==> config.mk <==
export PLATFORM = ihp-sg13g2
export DESIGN_NAME = tdes_ahb_master_flat
export DESIGN_NICKNAME = d
export VERILOG_FILES = /design/src/rtl/tdes_ahb_master_if.sv /design/src/rtl/tdes_ahb_master.sv /design/src/flat_wrapper.sv
export SDC_FILE = /design/constraint.sdc
export NUM_CORES = 1
export LEC_CHECK = 0
export BUFFER_PORTS_ARGS = -buffer_cell sg13g2_buf_2
export CELL_PAD_IN_SITES_DETAIL_PLACEMENT = 0
export CELL_PAD_IN_SITES_GLOBAL_PLACEMENT = 2
export CORE_ASPECT_RATIO = 1.2
export CORE_MARGIN = 35
export CORE_UTILIZATION = 41
export CTS_CLUSTER_DIAMETER = 30
export CTS_CLUSTER_SIZE = 8
export DETAILED_ROUTE_END_ITERATION = 8
export MAX_ROUTING_LAYER = Metal4
export PLACE_DENSITY = 0.9
export SETUP_SLACK_MARGIN = 0.05
export SYNTH_ARGS = -nofsm -noshare
export SYNTH_HDL_FRONTEND = slang
export SYNTH_SLANG_ARGS = --single-unit
==> constraint.sdc <==
create_clock -name HCLK -period 2 [get_ports HCLK]
set_input_delay 0.1 -clock HCLK [delete_from_list [all_inputs] [get_ports HCLK]]
set_output_delay 0.1 -clock HCLK [all_outputs]
set_load 0.01 [all_outputs]
==> src/rtl/tdes_ahb_master_if.sv <==
// AHB-Lite bus bundle between the TDES job initiator and the TDES slave.
//   master modport : drives address/control/write data, receives HREADY/HRESP/HRDATA
//   slave  modport : mirror image, used by a slave model or bus fabric
interface tdes_ahb_master_if;
  logic [31:0] HADDR;
  logic        HWRITE;
  logic [1:0]  HTRANS;
  logic [2:0]  HSIZE;
  logic [2:0]  HBURST;
  logic [3:0]  HPROT;
  logic        HMASTLOCK;
  logic [63:0] HWDATA;
  logic        HREADY;
  logic        HRESP;
  logic [63:0] HRDATA;

  modport master (
    output HADDR, HWRITE, HTRANS, HSIZE, HBURST, HPROT, HMASTLOCK, HWDATA,
    input  HREADY, HRESP, HRDATA
  );

  modport slave (
    input  HADDR, HWRITE, HTRANS, HSIZE, HBURST, HPROT, HMASTLOCK, HWDATA,
    output HREADY, HRESP, HRDATA
  );
endinterface

==> src/rtl/tdes_ahb_master.sv <==
// AHB-Lite initiator for one Triple DES job. On a start pulse in IDLE it
// latches mode/keys/data, writes mode, key1, key2, key3, data to
// ADDR_BASE+0..4, waits RESULT_WAIT idle cycles, reads ADDR_BASE+5 and
// returns the word on result with a one-cycle done pulse.
// Ports:
//   HCLK, HRESET           clock, asynchronous active-low reset
//   start                  job request, sampled only while idle
//   mode, key1..3, dataIn  job contents
//   busy                   high while a job is in flight
//   done                   one-cycle pulse when result is valid
//   error                  sticky HRESP error flag, cleared by the next start
//   result                 last read data
//   ahb                    AHB-Lite master bus (tdes_ahb_master_if.master)
module tdes_ahb_master #(
  parameter logic [31:0] ADDR_BASE   = 32'hAAAAAAA0,
  parameter int unsigned RESULT_WAIT = 16
) (
  input  logic              HCLK,
  input  logic              HRESET,
  input  logic              start,
  input  logic              mode,
  input  logic [63:0]       key1,
  input  logic [63:0]       key2,
  input  logic [63:0]       key3,
  input  logic [63:0]       dataIn,
  output logic              busy,
  output logic              done,
  output logic              error,
  output logic [63:0]       result,
  tdes_ahb_master_if.master ahb
);

  localparam int unsigned CNT_W = (RESULT_WAIT > 1) ? $clog2(RESULT_WAIT) : 1;

  typedef enum logic [2:0] {
    S_IDLE, S_WADDR, S_WLAST, S_WAIT, S_RADDR, S_RDATA
  } state_t;

  state_t           state_q, state_d;
  logic [2:0]       index_q, index_d;
  logic [CNT_W-1:0] cnt_q, cnt_d;
  logic [63:0]      hwdata_q, hwdata_d;
  logic [63:0]      result_q, result_d;
  logic             done_q, done_d;
  logic             error_q, error_d;

  logic             mode_q;
  logic [63:0]      key1_q, key2_q, key3_q, data_q;
  logic             job_load;
  logic [63:0]      wword;
  logic             dphase_end;
  logic             resp_err;

  assign job_load = (state_q == S_IDLE) && start;

  // Job contents carry no reset: they are only consumed after a load.
  always_ff @(posedge HCLK) begin
    if (job_load) begin
      mode_q <= mode;
      key1_q <= key1;
      key2_q <= key2;
      key3_q <= key3;
      data_q <= dataIn;
    end
  end

  always_comb begin
    wword = data_q;
    case (index_q)
      3'd0:    wword = {63'b0, mode_q};
      3'd1:    wword = key1_q;
      3'd2:    wword = key2_q;
      3'd3:    wword = key3_q;
      default: wword = data_q;
    endcase
  end

  // A data phase is in flight during WADDR once the first address has been
  // accepted, and always in WLAST and RDATA.
  assign dphase_end = ahb.HREADY &&
                      (((state_q == S_WADDR) && (index_q != 3'd0)) ||
                       (state_q == S_WLAST) || (state_q == S_RDATA));
  assign resp_err   = dphase_end && ahb.HRESP;

  // State register
  always_ff @(posedge HCLK or negedge HRESET) begin
    if (!HRESET) begin
      state_q  <= S_IDLE;
      index_q  <= '0;
      cnt_q    <= '0;
      hwdata_q <= '0;
      result_q <= '0;
      done_q   <= 1'b0;
      error_q  <= 1'b0;
    end else begin
      state_q  <= state_d;
      index_q  <= index_d;
      cnt_q    <= cnt_d;
      hwdata_q <= hwdata_d;
      result_q <= result_d;
      done_q   <= done_d;
      error_q  <= error_d;
    end
  end

  // Next-state logic
  always_comb begin
    state_d  = state_q;
    index_d  = index_q;
    cnt_d    = cnt_q;
    hwdata_d = hwdata_q;
    result_d = result_q;
    done_d   = 1'b0;
    error_d  = error_q;
    case (state_q)
      S_IDLE: begin
        if (start) begin
          error_d = 1'b0;
          index_d = '0;
          state_d = S_WADDR;
        end
      end
      S_WADDR: begin
        if (ahb.HREADY) begin
          hwdata_d = wword;
          if (index_q == 3'd4) begin
            state_d = S_WLAST;
          end else begin
            index_d = index_q + 3'd1;
          end
        end
      end
      S_WLAST: begin
        if (ahb.HREADY) begin
          if (RESULT_WAIT == 0) begin
            state_d = S_RADDR;
          end else begin
            // Loaded with N-1 so that exactly N cycles are spent in WAIT.
            cnt_d   = CNT_W'(RESULT_WAIT - 1);
            state_d = S_WAIT;
          end
        end
      end
      S_WAIT: begin
        if (cnt_q == '0) begin
          state_d = S_RADDR;
        end else begin
          cnt_d = cnt_q - 1'b1;
        end
      end
      S_RADDR: begin
        if (ahb.HREADY) begin
          state_d = S_RDATA;
        end
      end
      S_RDATA: begin
        if (ahb.HREADY) begin
          result_d = ahb.HRDATA;
          done_d   = 1'b1;
          state_d  = S_IDLE;
        end
      end
      default: state_d = S_IDLE;
    endcase
    // An error response abandons the job wherever it lands.
    if (resp_err) begin
      state_d  = S_IDLE;
      index_d  = '0;
      hwdata_d = hwdata_q;
      result_d = result_q;
      done_d   = 1'b0;
      error_d  = 1'b1;
    end
  end

  // Output logic
  always_comb begin
    ahb.HSIZE     = 3'b011;
    ahb.HBURST    = 3'b000;
    ahb.HPROT     = 4'h3;
    ahb.HMASTLOCK = 1'b0;
    ahb.HWDATA    = hwdata_q;
    ahb.HTRANS    = 2'b00;
    ahb.HWRITE    = 1'b0;
    ahb.HADDR     = 32'h0;
    case (state_q)
      S_WADDR: begin
        ahb.HTRANS = 2'b10;
        ahb.HWRITE = 1'b1;
        ahb.HADDR  = ADDR_BASE + 32'(index_q);
      end
      S_WLAST, S_WAIT: ahb.HADDR = ADDR_BASE + 32'(index_q);
      S_RADDR: begin
        ahb.HTRANS = 2'b10;
        ahb.HADDR  = ADDR_BASE + 32'd5;
      end
      S_RDATA: ahb.HADDR = ADDR_BASE + 32'd5;
      default: ;
    endcase
    busy   = (state_q != S_IDLE);
    done   = done_q;
    error  = error_q;
    result = result_q;
  end

endmodule
==> src/flat_wrapper.sv <==
// flat-port wrapper written by rule: the top's interface ports become plain ports
module tdes_ahb_master_flat 
#(
  parameter logic [31:0] ADDR_BASE   = 32'hAAAAAAA0,
  parameter int unsigned RESULT_WAIT = 16
)
  (HCLK, HRESET, start, mode, key1, key2, key3, dataIn, busy, done, error, result, ahb_HADDR, ahb_HWRITE, ahb_HTRANS, ahb_HSIZE, ahb_HBURST, ahb_HPROT, ahb_HMASTLOCK, ahb_HWDATA, ahb_HREADY, ahb_HRESP, ahb_HRDATA);
  tdes_ahb_master_if ahb_i ();
  input  logic HCLK;
  input  logic HRESET;
  input  logic start;
  input  logic mode;
  input  logic [63:0] key1;
  input  logic [63:0] key2;
  input  logic [63:0] key3;
  input  logic [63:0] dataIn;
  output logic busy;
  output logic done;
  output logic error;
  output logic [63:0] result;
  output wire logic [$bits(ahb_i.HADDR)-1:0] ahb_HADDR;
  output wire logic [$bits(ahb_i.HWRITE)-1:0] ahb_HWRITE;
  output wire logic [$bits(ahb_i.HTRANS)-1:0] ahb_HTRANS;
  output wire logic [$bits(ahb_i.HSIZE)-1:0] ahb_HSIZE;
  output wire logic [$bits(ahb_i.HBURST)-1:0] ahb_HBURST;
  output wire logic [$bits(ahb_i.HPROT)-1:0] ahb_HPROT;
  output wire logic [$bits(ahb_i.HMASTLOCK)-1:0] ahb_HMASTLOCK;
  output wire logic [$bits(ahb_i.HWDATA)-1:0] ahb_HWDATA;
  input wire logic [$bits(ahb_i.HREADY)-1:0] ahb_HREADY;
  input wire logic [$bits(ahb_i.HRESP)-1:0] ahb_HRESP;
  input wire logic [$bits(ahb_i.HRDATA)-1:0] ahb_HRDATA;
  assign ahb_HADDR = ahb_i.HADDR;
  assign ahb_HWRITE = ahb_i.HWRITE;
  assign ahb_HTRANS = ahb_i.HTRANS;
  assign ahb_HSIZE = ahb_i.HSIZE;
  assign ahb_HBURST = ahb_i.HBURST;
  assign ahb_HPROT = ahb_i.HPROT;
  assign ahb_HMASTLOCK = ahb_i.HMASTLOCK;
  assign ahb_HWDATA = ahb_i.HWDATA;
  assign ahb_i.HREADY = ahb_HREADY;
  assign ahb_i.HRESP = ahb_HRESP;
  assign ahb_i.HRDATA = ahb_HRDATA;
  tdes_ahb_master #(.ADDR_BASE(ADDR_BASE), .RESULT_WAIT(RESULT_WAIT)) u_core (.HCLK(HCLK), .HRESET(HRESET), .start(start), .mode(mode), .key1(key1), .key2(key2), .key3(key3), .dataIn(dataIn), .busy(busy), .done(done), .error(error), .result(result), .ahb(ahb_i));
endmodule
==> results by group <==
Synth
  • FF+latch count, synth: around 400
  • Yosys warns: 1
  • Synth unique cells: 34
  • Avg Inst Size Synth: 25.98 um2
  • Synthesized area: approximately 0.031 mm2
  • Seq/Total Area, Yosys: between 60 and 70%
  • Syn Inst Count: 1207

GRT
  • Vias in the first global route: between 15000 and 20000
  • Gr usage total: between 10 and 15%
  • Global-route wire length before repair: 133800 um
  • Largest net degree at the start of global routing: 17
  • Grt total ovfl: 0
  • Initial antenna violation count: 3

Floorplan
  • Die area: roughly 0.12 mm2
  • IO Count: between 500 and 600
  • Die width: roughly 320 um
  • Num rows: 79
  • Num tapcells: 0
  • Die height: between 300 and 400 um
  • Starting Density: a little over two fifths
  • Total core area: roughly 0.075 mm2

Timing
  • Tmin final: 1.668 ns
  • Sum Neg Setup Slack: 0 ns
  • Min Hold Slack: 0.06486 ns
  • RSZ-0062 raised after global routing: false
  • Final-report hold violation count: 0
  • Slew Limit Fails: 0
  • # setup viols final: 0
  • Max frequency: between 500 and 600 MHz
  • Slew headroom: approximately 85%
  • Period utilisation layout: 83.42%
  • Clock skew: roughly 0.0085 ns
  • Max-fanout violation count: 1
  • Worst Tran Pin Value: around 0.38 ns

Setup path
  • Critical-path cell list: buf_1 -> inv_1 -> nor4_2 -> buf_8 -> buf_1 -> mux2_1
  • Startpoint Class: flip-flop
  • Setup CP Type: flip-flop to flip-flop
  • Family with the most delay on the worst path: buffers and inverters
  • CP Capture Type: flip-flop
  • Worst path slowest cell: nor4_2
  • Critical path's largest stage delay: roughly 0.32 ns
  • CP bufs+invs: 4
  • Worst path arrival time: 1.88 ns
  • Most used cell, CP: buf_1
  • CP required: ~2.2 ns
  • CP max FO: 8

Job
  • Max-Cap Viols: 0

Drt
  • Wirelength per Cell: 37.76 um
  • Vias/cell: 5.488
  • 1st-pass router iterations: 5
  • Vias: approximately 14000
  • Detail Route Antenna Nets: 0
  • Initial DRC Count: between 600 and 700
  • Final wirelength: around 96000 um
  • DRC: 0

Min path
  • HP Class: primary input to flip-flop

Clocking
  • Clk slew on worst S/H paths: ~0.02 ns
  • Total CTS buffers: 122
  • Cts repair resizes: 0
  • CTS HTree Levels: 4
  • CTS tree: done
  • Clock latency on the worst-skew pair: 0.33 ns
  • Root buf cell: buf_16
  • Clock Path Buffers: 3
  • TritonCTS Sinks: ~400

Layout
  • Area grow syn2layout: 56.97%
  • Most frequent cells in the layout: buf_2 (495), dfrbpq_1 (397), dlygate4sd3_1 (322)
  • Most common cell after layout, fill and taps aside: buf_2
  • Fillers: about 3200
  • Final net count: between 2000 and 3000
  • Share of cells above drive strength 1: around 30%

Power and ir drop
  • Clock Power Share: between 30% and 40%
  • Combinational Power Share: between 10% and 20%
  • Net Sw Frac: around 22%
  • Sw Pwr: ~8.3 mW
  • Internal power: ~29 mW
  • Sequential power share: roughly 45%
  • Worst VDD drop: roughly 0.012 V
  • Pleak: roughly 2200 nW
  • PD cells: approximately 770 mW/mm2

Place
  • GPL Wtd Cong: 0.8168
  • IO buf count: ~480
  • DP HPWL: approximately 70000 um

Run status
  • Violated checks: max-fanout violations
  • Status: finished with violations
-- metrics by stage --
| stage | instance area (um2) | setup slack [ns] | power [mW] | instances | util [%] |
|---|---|---|---|---|---|
| 5_1_grt | 49230 | 0.2189 | 38.93 | 2541 | 65.42 |
| 4_1_cts | 49210 | 0.3633 | 37.50 | 2538 | 65.40 |
| 6_report | 49230 | 0.3315 | 37.71 | 2541 | 65.42 |
| 3_3_place_gp | 37150 | 0.5050 | 22.93 | 2006 | 49.36 |
| 2_1_floorplan | 33410 | 0.9190 | 20.93 | 1489 | - |
| 3_5_place_dp | 37150 | 0.3961 | 23.12 | 2006 | 49.36 |
-- worst reg2reg max path: cells and delay by family, from the launching register on --
kind          cells  stage delay (ns)
buf+inv           4             0.77
simple gates      1             0.32
flops             1             0.23
mux               1             0.24
-- what timing repair did --
item | 4_1_cts | 5_1_grt
hold buffers | 322 | 0
hold endpoints to repair | 322 | 0
setup endpoints to repair | 0 | 0
setup buffers | 0 | 0
-- flip-flops by register name, indices dropped and copies added, names as in the netlist --
register and flops:
u_core.ahb.HWDATA 64, u_core.cnt_q 4, u_core.data_q 64, u_core.done 1, u_core.error 1, u_core.index_q 3
u_core.key1_q 64, u_core.key2_q 64, u_core.key3_q 64, u_core.mode_q 1, u_core.result 64, u_core.state_q 3
-- cells in the mapped netlist --
cell | count | share of area (%)
a221oi_1 | 1 | 0.046
buf_16 | 9 | 1.3
nand2b_1 | 3 | 0.087
nand4_1 | 3 | 0.10
nor2_2 | 1 | 0.035
tielo | 1 | 0.023
inv_4 | 2 | 0.069
a22oi_1 | 133 | 4.6
buf_2 | 17 | 0.49
nor4_2 | 1 | 0.069
nor2_1 | 9 | 0.21
or3_1 | 1 | 0.041
tiehi | 1 | 0.023
dfrbpq_1 | 397 | 62
buf_4 | 17 | 0.79
buf_8 | 37 | 2.8
nor4_1 | 2 | 0.069
or2_1 | 1 | 0.029
and2_1 | 4 | 0.12
nor2b_1 | 3 | 0.087
nand3b_1 | 1 | 0.041
nor3_1 | 4 | 0.12
inv_1 | 9 | 0.16
nand2_1 | 12 | 0.28
a21o_1 | 66 | 2.7
nand3_1 | 6 | 0.17
o21ai_1 | 16 | 0.46
nand2_2 | 2 | 0.069
buf_1 | 50 | 1.2
mux4_1 | 1 | 0.12
and3_1 | 1 | 0.041
a21oi_1 | 19 | 0.55
a21oi_2 | 56 | 2.6
mux2_1 | 321 | 19
-- power by group through the flow --
stage	sequential (mW)	combinational, mW	clock [mW]
after floorplan	16.4	4.49	0
after global placement	16.7	6.23	0
after detailed placement	16.8	6.34	0
after CTS	16.7	6.82	14.0
after global routing	17.0	7.50	14.4
final	16.8	6.94	14.0
-- final timing paths --
check / start / endpoint / slack (ns) / cells after the start
min reg2reg: u_core.ahb.HWDATA[0] / u_core.ahb.HWDATA[0] / 0.30 / 2
min in group asynchronous: HRESET / u_core.ahb.HWDATA[44] / 0.40 / 2
min: ahb_HRESP / u_core.index_q[2] / 0.06 / 4
max: u_core.state_q[2] / u_core.result[47] / 0.33 / 6
max reg2reg: u_core.state_q[2] / u_core.result[47] / 0.33 / 6
max in group asynchronous: HRESET / u_core.ahb.HWDATA[57] / 0.91 / 5
-- cell families after synthesis --
family	count (synthesis)	synth area share (%)
flops	397	62.02
mux	322	18.70
compound gates	291	10.93
buf+inv	141	6.747
simple gates	54	1.562
other cells	2	0.04629
-- layout make-up --
cell class / count / area (um2) / share of cell area [%]
Inverter: 11 / 70.76 / 0.1437
Clock buffer: 152 / 6394 / 12.99
Clock inverter: 58 / 413.7 / 0.8403
Antenna cell: 3 / 16.33 / 0.03317
Sequential cell: 397 / 19450 / 39.51
Tie cell: 284 / 2061 / 4.187
Multi-Input combinational cell: 667 / 9783 / 19.87
Timing Repair Buffer: 969 / 11040 / 22.43
-- per-layer routing --
metal	wire length [um]	global-route usage (%)	vias to the layer above
Metal1	-	-	7039
Metal2	44880	21.94	6660
Metal3	49490	18.35	245
Metal4	1587	0.1232	0
Metal5	0	-	-
(Power assumes the default switching activity.)
